===== config.mk =====
export PLATFORM = ihp-sg13g2
export DESIGN_NAME = regfile_wb_sched
export DESIGN_NICKNAME = d
export VERILOG_FILES = /design/src/rtl/riscv16_pkg.sv /design/src/rtl/wb_scoreboard.sv /design/src/rtl/regfile_wb_sched.sv
export SDC_FILE = /design/constraint.sdc
export NUM_CORES = 1
export LEC_CHECK = 0
export BUFFER_PORTS_ARGS = -buffer_cell sg13g2_buf_2
export CORE_AREA = 18 18 184 105
export DETAILED_ROUTE_END_ITERATION = 12
export DIE_AREA = 0 0 202 123
export PLACE_DENSITY = 0.58
export SLEW_MARGIN = 20
export SYNTH_ARGS = -nofsm -noshare
export SYNTH_HDL_FRONTEND = slang
export SYNTH_SLANG_ARGS = --single-unit

===== constraint.sdc =====
create_clock -name clk -period 1.3 [get_ports clk]
set_input_delay 0.26 -clock clk [delete_from_list [all_inputs] [get_ports clk]]
set_output_delay 0.26 -clock clk [all_outputs]
set_load 0.01 [all_outputs]

===== src/rtl/riscv16_pkg.sv =====
// Shared widths and types for the 16-bit core's register file and write-back path.
package riscv16_pkg;

  localparam int unsigned REG_W     = 16;
  localparam int unsigned REGADDR_W = 3;
  localparam int unsigned NUM_REGS  = 8;

  typedef logic [REG_W-1:0]     word_t;
  typedef logic [REGADDR_W-1:0] reg_addr_t;

  typedef enum logic [1:0] {
    GNT_NONE,
    GNT_MEM,
    GNT_ALU
  } wb_grant_t;

endpackage


===== src/rtl/wb_scoreboard.sv =====
// Per-register pending-write scoreboard: claims on issue, releases on register-file commit,
// and stalls issue on RAW/WAW hazards against pending writes.
module wb_scoreboard
  import riscv16_pkg::*;
(
  input  logic                clk,
  input  logic                rst,
  input  logic                iss_valid,
  input  reg_addr_t           iss_src1,
  input  reg_addr_t           iss_src2,
  input  reg_addr_t           iss_tgt,
  input  logic                wb_we,
  input  reg_addr_t           wb_tgt,
  output logic                iss_stall,
  output logic [NUM_REGS-1:0] busy
);

  logic [NUM_REGS-1:0] busy_q, busy_d;
  logic                issue_fire;

  assign iss_stall  = iss_valid && (busy_q[iss_src1] || busy_q[iss_src2] || busy_q[iss_tgt]);
  assign issue_fire = iss_valid && !iss_stall;

  // A same-edge claim beats the release: the new owner holds the register.
  always_comb begin
    busy_d = busy_q;
    for (int i = 1; i < NUM_REGS; i++) begin
      if (issue_fire && (iss_tgt == reg_addr_t'(i))) begin
        busy_d[i] = 1'b1;
      end else if (wb_we && (wb_tgt == reg_addr_t'(i))) begin
        busy_d[i] = 1'b0;
      end
    end
    busy_d[0] = 1'b0;
  end

  always_ff @(posedge clk) begin
    if (rst) begin
      busy_q <= '0;
    end else begin
      busy_q <= busy_d;
    end
  end

  assign busy = busy_q;

endmodule


===== src/rtl/regfile_wb_sched.sv =====
// Write-back scheduler: arbitrates ALU and load results onto the single register-file write
// port through a register stage, with ALU starvation protection and an issue scoreboard.
module regfile_wb_sched
  import riscv16_pkg::*;
#(
  parameter int unsigned MAX_STARVE = 3
) (
  input  logic                clk,
  input  logic                rst,
  input  logic                alu_valid,
  input  reg_addr_t           alu_tgt,
  input  word_t               alu_data,
  output logic                alu_ready,
  input  logic                mem_valid,
  input  reg_addr_t           mem_tgt,
  input  word_t               mem_data,
  output logic                mem_ready,
  input  logic                iss_valid,
  input  reg_addr_t           iss_src1,
  input  reg_addr_t           iss_src2,
  input  reg_addr_t           iss_tgt,
  output logic                iss_stall,
  output logic                we_reg,
  output reg_addr_t           tgt,
  output word_t               write_data,
  output logic [NUM_REGS-1:0] busy
);

  localparam logic [3:0] MaxStarve = 4'(MAX_STARVE);

  wb_grant_t grant;
  logic      accept;
  reg_addr_t sel_tgt;
  word_t     sel_data;

  logic [3:0] starve_q, starve_d;
  logic       we_q, we_d;
  reg_addr_t  tgt_q, tgt_d;
  word_t      data_q, data_d;

  // Loads win ties so the memory pipe drains, except when the ALU has waited too long.
  always_comb begin
    grant = GNT_NONE;
    if (!rst) begin
      if (alu_valid && mem_valid) begin
        grant = (starve_q == MaxStarve) ? GNT_ALU : GNT_MEM;
      end else if (alu_valid) begin
        grant = GNT_ALU;
      end else if (mem_valid) begin
        grant = GNT_MEM;
      end
    end
  end

  assign alu_ready = (grant == GNT_ALU);
  assign mem_ready = (grant == GNT_MEM);
  assign accept    = (grant != GNT_NONE);
  assign sel_tgt   = (grant == GNT_ALU) ? alu_tgt : mem_tgt;
  assign sel_data  = (grant == GNT_ALU) ? alu_data : mem_data;

  always_comb begin
    starve_d = starve_q;
    if (!alu_valid || (grant == GNT_ALU)) begin
      starve_d = '0;
    end else if (starve_q < MaxStarve) begin
      starve_d = starve_q + 4'd1;
    end
  end

  // Writes to r0 are consumed but never reach the port; tgt/data hold otherwise.
  always_comb begin
    we_d   = accept && (sel_tgt != '0);
    tgt_d  = tgt_q;
    data_d = data_q;
    if (we_d) begin
      tgt_d  = sel_tgt;
      data_d = sel_data;
    end
  end

  always_ff @(posedge clk) begin
    if (rst) begin
      starve_q <= '0;
      we_q     <= 1'b0;
      tgt_q    <= '0;
      data_q   <= '0;
    end else begin
      starve_q <= starve_d;
      we_q     <= we_d;
      tgt_q    <= tgt_d;
      data_q   <= data_d;
    end
  end

  assign we_reg     = we_q;
  assign tgt        = tgt_q;
  assign write_data = data_q;

  wb_scoreboard u_scoreboard (
    .clk       (clk),
    .rst       (rst),
    .iss_valid (iss_valid),
    .iss_src1  (iss_src1),
    .iss_src2  (iss_src2),
    .iss_tgt   (iss_tgt),
    .wb_we     (we_q),
    .wb_tgt    (tgt_q),
    .iss_stall (iss_stall),
    .busy      (busy)
  );

endmodule


==> metrics.txt, run 1 <==
DR WL Metal3=approximately 5.5 mm; Die W=slightly above 200 um; critical path class=in -> out; Slew Limit Fails=0; RSZ-0062 raised after global routing=yes; combinational share of power=around 16%; overall via count from detail_route=~2400; Hold Fails Final Rpt=0; DRC Markers=0; WL Metal2=5.07 mm; Yosys warning total=1; grt total ovfl=0; register bit count reported by yosys=31; Min Clock Period, post-route=roughly 1300 ps; CTS tree=done; row cnt=22; Ports=83; die area=approximately 0.025 mm2; post-DR wirelength/cell=roughly 26 um; Yosys top cell area share=37.5%; initial antenna violation count=0; Tot GR Track Use=under 10%; # port buffers=between 80 and 90; DP HPWL=9.03 mm; Switching Power=around 0.54 mW; RR Startpoint=starve_q[0]$_SDFFE_PP0N_; synthesis-to-layout area growth=31.3%; drt pass-1 iters=4; Synth area leader=dfrbpq_1; post-synthesis cell count=280; # clock sinks=31; Seq pwr share=between 50% and 60%; max reg flops=16; switch share=approximately 21%; via/cell ratio=around 5.7; Synth area leaders=dfrbpq_1 37%, o21ai_1 7.6%, nand3b_1 5.6%; Worst-path clk slew=~30 ps; sequential-to-total area share from yosys stat=roughly 37%; Slew HR=91.3%; Synth Cell Area=0.00405 mm2; critical path peak fanout=4; HP Start=starve_q[3]$_SDFFE_PP0N_; Avg Cell Area, Syn=approximately 14 um2; setup tns final=0 ps; routed wl Metal4=211 um; vias in the first global route=2462; Initial DRC Count=about 60; largest stage delay on the critical path=about 220 ps; slowest CP cell=mux4_1; worst-margin pin slew=roughly 220 ps; CORE AREA=around 0.014 mm2; Unique masters post-synth=34; num tapcells=0; Hold Path Class=reg -> reg; cell leakage power=around 550 nW; largest net degree at the start of global routing=9; CTS Buf Count=9; die height=approximately 120 um; GP Congestion=around 0.53; ANT cells=0; crit share post-route=between 90% and 100%; Final ANT Viol Nets=0; total of max-cap violations=0; Clock Tree Root=buf_8; crit path from=iss_src1[2]; Routed WL=10.8 mm; critical path startpoint category=input port; PD cells=between 400 and 500 mW/mm2; fillers=923; worst skew pair latency=180 ps; share of layout cells above drive strength 1=~29%; first-pass GRT wire length=16.5 mm; max frequency=784 MHz; peak supply drop=0.00543 V; max-fanout violation count=0; clock share of power=between 30% and 40%; CP endpoint kind=output pin; status=completed; Worst Path Required=between 1000 and 1500 ps; H-tree levels=3; WP data arrival=slightly above 1000 ps; crit path cell chain=buf_2, mux2_1, mux4_1, nor2_2, o21ai_1, and2_1, buf_2; cell-internal power=between 2 and 2.5 mW; Nets=around 470; Setup-failing EPs final=0; CTS Buffer Depth=2; clk_skew=5.43 ps; starting density of the core=29.4%; fin util=a little under 40%; Most common cell on crit path=buf_2
[kinds of logic (layout without fill, tap and decap cells)]
| logic type | after synthesis | after routing | share of synthesized area (%) |
|---|---|---|---|
| AOI/OAI and AO/OA | 59 | 59 | 14.9 |
| xor gates and xnor gates | 2 | 2 | 0.717 |
| buffers and inverters | 59 | 169 | 10.9 |
| DFF | 31 | 31 | 37.5 |
| muxes | 10 | 10 | 5.96 |
| other | 2 | 32 | 0.358 |
| and+or+nand+nor | 117 | 117 | 29.7 |
[timing repair]
item                                    4_1_cts  5_1_grt
endpoints found under the hold margin         0        0
setup buffers                                 0        2
hold buffers                                  0        0
pin swaps                                     0        0
endpoints found under the setup margin        1        1
resized for setup                             4        3
[cell usage after synthesis (all sizes together)]
| library cell | count |
|---|---|
| a21o | 1 |
| a21oi | 23 |
| a221oi | 1 |
| and2 | 7 |
| and3 | 2 |
| buf | 21 |
| dfrbpq | 31 |
| inv | 38 |
| mux2 | 7 |
| mux4 | 3 |
| nand2 | 11 |
| nand2b | 4 |
| nand3 | 7 |
| nand3b | 18 |
| nand4 | 18 |
| nor2 | 12 |
| nor2b | 9 |
| nor3 | 5 |
| nor4 | 20 |
| o21ai | 34 |
| or2 | 2 |
| or3 | 1 |
| or4 | 1 |
| tiehi | 1 |
| tielo | 1 |
| xnor2 | 1 |
| xor2 | 1 |
[metrics by stage]
stage	std cells	power (mW)	cell area, um2	setup WS, ps	hold WS (ps)
after floorplan	310	1.64	4270	193	264
after global placement	408	1.81	5070	30.7	275
after detailed placement	408	1.82	5070	6.43	277
after CTS	418	2.63	5300	17.1	286
after global routing	420	2.73	5320	-48.5	292
final	420	2.61	5320	24.3	281
[per-layer routing]
layer | vias up | part of all wire [%] | track usage (%)
Metal5 | - | 0.18 | 0
Metal2 | 1081 | 47 | 12.9
Metal4 | 4 | 1.9 | 0
Metal3 | 60 | 51 | 10.9
Metal1 | 1253 | - | -
[power by group through the flow]
stage | sequential, mW | combinational, mW | clock, mW
floorplan | 1.42 | 0.220 | 0
global route | 1.41 | 0.455 | 0.868
detailed placement | 1.41 | 0.407 | 0
CTS | 1.40 | 0.409 | 0.822
finish | 1.40 | 0.408 | 0.802
global placement | 1.41 | 0.401 | 0
[placed cells by master (no fill, tap or decap), drive strengths merged]
| cell | synthesis | final |
|---|---|---|
| nand2b | 4 | 4 |
| nand3b | 18 | 18 |
| nor2b | 9 | 9 |
| or3 | 1 | 1 |
| nand3 | 7 | 7 |
| mux2 | 7 | 7 |
| and3 | 2 | 2 |
| nor4 | 20 | 20 |
| tiehi | 1 | 31 |
| tielo | 1 | 1 |
| xor2 | 1 | 1 |
| xnor2 | 1 | 1 |
| a21o | 1 | 1 |
| and2 | 7 | 7 |
| inv | 38 | 39 |
| nor3 | 5 | 5 |
| mux4 | 3 | 3 |
| nand2 | 11 | 11 |
| nor2 | 12 | 12 |
| dfrbpq | 31 | 31 |
| or2 | 2 | 2 |
| a221oi | 1 | 1 |
| a21oi | 23 | 23 |
| nand4 | 18 | 18 |
| buf | 21 | 130 |
| o21ai | 34 | 34 |
| or4 | 1 | 1 |
[worst paths after layout]
path,to,slack (ps),cells past startpoint
worst max register to register,tgt[0]$_SDFFE_PP0P_,150,7
worst max-delay path,iss_stall,20,7
worst min register to register,starve_q[3]$_SDFFE_PP0N_,280,1
worst min-delay path,starve_q[3]$_SDFFE_PP0N_,280,1
[layout make-up]
class | instances | area (um2) | share of cell area [%]
timing repair buffer | 121 | 1050 | 19.7
clock inverter | 1 | 5.44 | 0.102
sequential | 31 | 1530 | 28.7
inverter | 38 | 207 | 3.89
tie | 32 | 232 | 4.37
multi-input combinational | 188 | 2080 | 39.2
clock buffer | 9 | 212 | 3.99
[critical path: cells and delay by family]
family | cells | cell delay (ps)
compound gates | 1 | 50
simple gates | 2 | 160
mux | 2 | 390
buf+inv | 2 | 160
(Power assumes the default switching activity.)
==> run 2: changes to the inputs <==
- BUFFER_PORTS_ARGS: -buffer_cell sg13g2_buf_2 -> -buffer_cell sg13g2_buf_4
==> run 2 against run 1 <==
Effect of this change:
- non-clock buffer count up 6
- register-to-register slack worse by 20 ps
- final area increased by 9.1%
- clock power down 0.5%
- sequential power hardly changed
- setup slack got worse by 1.2 ps
- clock skew fell by 1.2 ps
- wire length is 3.5% higher
- largest power group unchanged
- utilization up 3.5 points
- global-route usage grew 0.30 points
- sequential share of layout area is 2.3 points lower
==> metrics.txt, run 2 (synthesis gave the netlist of run 1 again) <==
Slew HR=91.7% (was 91.3%); first-pass GRT wire length=17.3 mm (was 16.5 mm); crit share post-route=98.2% (was 98.1%); WL Metal2=5.32 mm (was 5.07 mm); critical path peak fanout=5 (was 4); DP Area=0.00552 mm2 (was 0.00507 mm2); Initial DRC Count=107 (was 61); max reg flops=16 (unchanged); Worst Path Required=1040 ps (about the same); initial antenna violation count=0 (unchanged); CTS tree=done (unchanged); drt pass-1 iters=4 (unchanged); DRC Markers=0 (unchanged); status=completed (unchanged); max frequency=783 MHz (was 784 MHz); Hold Path Class=reg -> reg (unchanged); CORE AREA=0.0138 mm2 (unchanged); Top Metal Used=Metal4 (was Metal5); die area=0.0248 mm2 (unchanged); RR Startpoint=u_scoreboard.busy[5]$_SDFFE_PP0P_ (was starve_q[0]$_SDFFE_PP0N_); DR WL Metal3=5.68 mm (was 5.53 mm); area taken by multi-input logic gates=0.00208 mm2 (about the same); peak supply drop=0.00811 V (was 0.00543 V); largest stage delay on the critical path=220 ps (about the same); CTS Buf Count=9 (unchanged); HP Start=starve_q[2]$_SDFFE_PP0N_ (was starve_q[3]$_SDFFE_PP0N_); worst reg2reg path endpoint=u_scoreboard.busy[4]$_SDFFE_PP0P_ (was tgt[0]$_SDFFE_PP0P_); # clock sinks=31 (unchanged); setup tns final=0 ps (unchanged); Hold Fails Final Rpt=0 (unchanged); PD cells=462 mW/mm2 (was 491 mW/mm2); Critical path buffers and inverters=1 (was 2); critical path class=reg -> out (was in -> out); Post-Place Cells=410 (was 408); fillers=889 (was 923); total of max-cap violations=0 (unchanged); FF-to-FF setup slack=130 ps (was 150 ps); Min Clock Period, post-route=1280 ps (about the same); Ports=83 (unchanged); crit path cell chain=mux2_1, mux4_1, nor2_2, o21ai_1, and2_1, buf_4 (was buf_2, mux2_1, mux4_1, nor2_2, o21ai_1, and2_1, buf_2); Routed WL=11.2 mm (was 10.8 mm); Final ANT Viol Nets=0 (unchanged); Clock Tree Root=buf_8 (unchanged); Worst Hold Path EP=starve_q[2]$_SDFFE_PP0N_ (was starve_q[3]$_SDFFE_PP0N_); Reg area=0.00153 mm2 (about the same); num tapcells=0 (unchanged); synthesis-to-layout area growth=43.2% (was 31.3%); overall via count from detail_route=2384 (was 2398); die height=123 um (unchanged); DP HPWL=9.45 mm (was 9.03 mm); Setup-failing EPs final=0 (unchanged); slowest CP cell=mux4_1 (unchanged); final total power=2.68 mW (was 2.61 mW); final hold slack=287 ps (was 281 ps); Nets=479 (was 473); via/cell ratio=5.60 (was 5.71); cell depth of the worst min-delay path=1 (unchanged); max-fanout violation count=0 (unchanged); largest net degree at the start of global routing=9 (unchanged); worst skew pair latency=170 ps (was 180 ps); starting density of the core=29.4% (unchanged); grt total ovfl=0 (unchanged); post-route design area=0.00580 mm2 (was 0.00532 mm2); Die W=202 um (unchanged); row cnt=22 (unchanged); CTS Buffer Depth=2 (unchanged); clk_skew=4.18 ps (was 5.43 ps); RSZ-0062 raised after global routing=yes (unchanged); WP data arrival=1020 ps (about the same); Reg2Reg Depth=7 (unchanged); vias in the first global route=2614 (was 2462); commonest cells after routing, fill and taps aside=81 x buf_4, 41 x buf_1, 39 x inv_1 (was 86 x buf_2, 39 x inv_1, 34 x o21ai_1); routed wl Metal4=200 um (was 211 um); Tot GR Track Use=6.21% (was 5.91%); critical path startpoint category=flop (was input port); worst-margin pin slew=207 ps (was 218 ps); share of layout cells above drive strength 1=27.9% (was 28.6%); ANT cells=0 (unchanged); GP Congestion=0.522 (was 0.527); commonest non-fill, non-tap cell in the layout=buf_4 (was buf_2); # port buffers=81 (unchanged); critical path's top delay family=multiplexers (unchanged); Worst-path clk slew=30 ps (about the same); post-DR wirelength/cell=26.3 um (was 25.8 um); fin cells=426 (was 420); Slew Limit Fails=0 (unchanged); cell leakage power=529 nW (was 546 nW); CP endpoint kind=output pin (unchanged); hold bufs inserted after CTS=0 (unchanged); H-tree levels=3 (unchanged)
[run 2: cell types whose count changed in the layout (fill, tap and decap cells not counted)]
cell / previous run / this run
buf_1: 33 / 41
buf_2: 86 / 4
buf_4: 2 / 81
buf_8: 9 / 10
dfrbpq_1: 26 / 24
dfrbpq_2: 5 / 7
nor2b_1: 8 / 9
nor2b_2: 1 / 0
[run 2: repair_timing]
item	in CTS	in global routing
setup buffers	0	6
endpoints found under the setup margin	1	1
pin swaps	0	1
gates cloned	0	0
gates resized for setup	5	3
[run 2: cell type report]
class / instances / area share, %
inverters: 38 / 3.56
clock buffers: 9 / 3.66
tie cells: 32 / 4.00
clock inverters: 1 / 0.0938
multi-input cells: 188 / 35.9
repair buffers: 127 / 26.4
flip-flops and latches: 31 / 26.4
[run 2: metal layers]
metal | track usage [%] | up-vias
Metal4 | 0 | 0
Metal5 | 0 | -
Metal1 | - | 1269
Metal3 | 11.8 | 43
Metal2 | 13.1 | 1072
[run 2: worst max path at each step]
stage | start | to | depth (start not counted)
after floorplan | iss_src1[2] | iss_stall | 5
after global placement | iss_src2[1] | iss_stall | 7
after detailed placement | mem_valid | write_data[8]$_SDFFE_PP0P_ | 8
after CTS | u_scoreboard.busy[3]$_SDFFE_PP0P_ | iss_stall | 6
after global routing | u_scoreboard.busy[5]$_SDFFE_PP0P_ | iss_stall | 6
final | u_scoreboard.busy[5]$_SDFFE_PP0P_ | iss_stall | 6
[run 2: stage by stage]
stage,worst slack (ps),util (%)
floorplan,193,-
global placement,39.6,40.1
detailed placement,19.6,40.1
CTS,13.3,41.8
global route,-29.9,42.1
finish,23.1,42.1
[run 2: worst register-to-register path: stages (launching register included)]
cell and delay [ps]:
dfrbpq_2 200, mux2_1 130, mux4_1 220, nor2_2 80, buf_1 70, buf_1 70
nand2_1 120, o21ai_1 130
[run 2: where the power goes]
part | switching [mW] | total (mW) | internal [mW]
clock network | 0.289 | 0.798 | 0.509
logic | 0.228 | 0.476 | 0.248
registers | 0.0321 | 1.41 | 1.38
total | 0.549 | 2.68 | 2.13
==> run 3: changes to the inputs <==
- CORE_AREA: 18 18 184 105 -> 18 18 123 152
- DIE_AREA: 0 0 202 123 -> 0 0 141 170
- PLACE_DENSITY: 0.58 -> 0.59
==> run 3 against run 2 <==
Effect of this change:
- the flow now finishes with violations (negative setup slack)
- highest routed layer unchanged
- non-clock buffer count increased by 3
- setup slack got worse by 60 ps
- sequential power about the same
- largest cell class unchanged
- final area decreased by 0.94%
- maximum frequency decreased by 4.5%
- flip-flop and latch count unchanged
- total power decreased by 12%
- cell count increased by 0.70%
- wire length decreased by 6.7%
- sequential share of layout area increased by 0.25 points
- clock power decreased by 38%
- utilization decreased by 0.61 points
==> metrics.txt, run 3 (synthesis gave the netlist of run 1 again) <==
WP data arrival=1080 ps (was 1020 ps); Post-Place Cells=401 (was 410); Worst Path Required=1040 ps (about the same); critical path peak fanout=5 (unchanged); CORE AREA=0.0138 mm2 (about the same); drt pass-1 iters=4 (unchanged); PD cells=413 mW/mm2 (was 462 mW/mm2); grt total ovfl=0 (unchanged); overall via count from detail_route=2432 (was 2384); Ports=83 (unchanged); GP Congestion=0.535 (was 0.522); DR WL Metal3=4.50 mm (was 5.68 mm); die area=0.0240 mm2 (was 0.0248 mm2); die height=170 um (was 123 um); CTS Buf Count=9 (unchanged); RSZ-0062 raised after global routing=yes (unchanged); CP endpoint kind=output pin (unchanged); Slew HR=90.3% (was 91.7%); # port buffers=81 (unchanged); crit share post-route=103% (was 98.2%); via/cell ratio=5.67 (was 5.60); Top Metal Used=Metal4 (unchanged); H-tree levels=3 (unchanged); worst skew pair latency=230 ps (was 170 ps); Slew Limit Fails=0 (unchanged); slack of the critical path=-37.3 ps (was 23.1 ps); Nets=482 (was 479); commonest non-fill, non-tap cell in the layout=buf_4 (unchanged); max frequency=748 MHz (was 783 MHz); routed wl Metal4=338 um (was 200 um); WL Metal2=5.62 mm (was 5.32 mm); Min Clock Period, post-route=1340 ps (was 1280 ps); first-pass GRT wire length=16.0 mm (was 17.3 mm); Hold Fails Final Rpt=0 (unchanged); Initial DRC Count=114 (was 107); final hold slack=221 ps (was 287 ps); DP Area=0.00546 mm2 (was 0.00552 mm2); clk_skew=6.25 ps (was 4.18 ps); ANT cells=0 (unchanged); num tapcells=0 (unchanged); CTS Buffer Depth=2 (unchanged); cell leakage power=536 nW (was 529 nW); commonest cells after routing, fill and taps aside=90 x buf_4, 44 x buf_1, 39 x inv_1 (was 81 x buf_4, 41 x buf_1, 39 x inv_1); synthesis-to-layout area growth=41.9% (was 43.2%); worst-margin pin slew=243 ps (was 207 ps); critical path class=reg -> out (unchanged); share of layout cells above drive strength 1=28.2% (was 27.9%); Die W=141 um (was 202 um); Routed WL=10.5 mm (was 11.2 mm); post-DR wirelength/cell=24.4 um (was 26.3 um); CTS tree=done (unchanged); Worst-path clk slew=40 ps (was 30 ps); critical path startpoint category=flop (unchanged); DP HPWL=8.39 mm (was 9.45 mm); hold bufs inserted after CTS=0 (unchanged); cell depth of the worst min-delay path=3 (was 1); initial antenna violation count=0 (unchanged); largest net degree at the start of global routing=9 (unchanged); peak supply drop=0.00458 V (was 0.00811 V); fin cells=429 (was 426); max reg flops=16 (unchanged); Hold Path Class=in -> reg (was reg -> reg); Setup-failing EPs final=1 (was 0); vias in the first global route=2430 (was 2614); total of max-cap violations=0 (unchanged); Final ANT Viol Nets=0 (unchanged); max-fanout violation count=0 (unchanged); final total power=2.37 mW (was 2.68 mW); Reg2Reg Depth=7 (unchanged); # clock sinks=31 (unchanged); row cnt=35 (was 22); failing checks=negative setup slack; starting density of the core=29.3% (was 29.4%); Clock Tree Root=buf_4 (was buf_8); status=complete, but fails checks (was completed); post-route design area=0.00575 mm2 (was 0.00580 mm2); DRC Markers=0 (unchanged); Tot GR Track Use=6.03% (was 6.21%)
[run 3: cell types whose count changed in the layout (fill, tap and decap cells not counted)]
| cell | change |
|---|---|
| a21o_1 | -1 |
| a21o_2 | +1 |
| buf_1 | +3 |
| buf_4 | +9 |
| buf_8 | -9 |
| nand2_1 | -1 |
| nand2_2 | +1 |
[run 3: area by class of cell]
| type | instances | area, um2 |
|---|---|---|
| inverters | 38 | 207 |
| flip-flops and latches | 31 | 1530 |
| tie cells | 32 | 232 |
| clock buffers | 9 | 131 |
| fillers | 892 | 8100 |
| multi-input cells | 188 | 2090 |
| clock inverters | 1 | 5.44 |
| repair buffers | 130 | 1550 |
[run 3: final timing paths]
kind	from	endpoint	slack, ps
hold / removal	mem_valid	starve_q[0]$_SDFFE_PP0N_	220
hold reg to reg	starve_q[2]$_SDFFE_PP0N_	starve_q[2]$_SDFFE_PP0N_	280
setup / recovery	u_scoreboard.busy[3]$_SDFFE_PP0P_	iss_stall	-40
setup reg to reg	starve_q[0]$_SDFFE_PP0N_	write_data[14]$_SDFFE_PP0P_	110
[run 3: where the power goes]
part	total (mW)	switching [mW]	internal [mW]
clock	0.494	0.239	0.255
sequential	1.40	0.0313	1.37
combinational	0.476	0.224	0.251
[run 3: repair_timing]
| action | CTS | global route |
|---|---|---|
| endpoints found under the setup margin | 1 | 12 |
| gates cloned | 0 | 0 |
| setup buffers | 11 | 8 |
| resized for setup | 8 | 2 |
| pin swaps | 2 | 3 |
[run 3: critical path: stages, from the launching register on]
cell and delay (ps):
dfrbpq_2 210, mux2_1 120, mux4_1 220, nor2_2 80, o21ai_1 60, and2_1 90, buf_4 80
[run 3: routing by layer]
layer / vias to the layer above / global-route usage (%)
Metal5: - / 0
Metal4: 0 / 0
Metal3: 65 / 9.03
Metal2: 1090 / 15.9
Metal1: 1277 / -
[run 3: stage by stage]
step / TNS (ps) / utilization (%) / setup WS (ps)
after global placement: 0 / 39.4 / 37.1
final: -37.3 / 41.5 / -37.3
after floorplan: 0 / - / 193
after detailed placement: 0 / 39.4 / 25.5
after CTS: -27.2 / 41.1 / -27.2
after global routing: -145 / 41.5 / -132
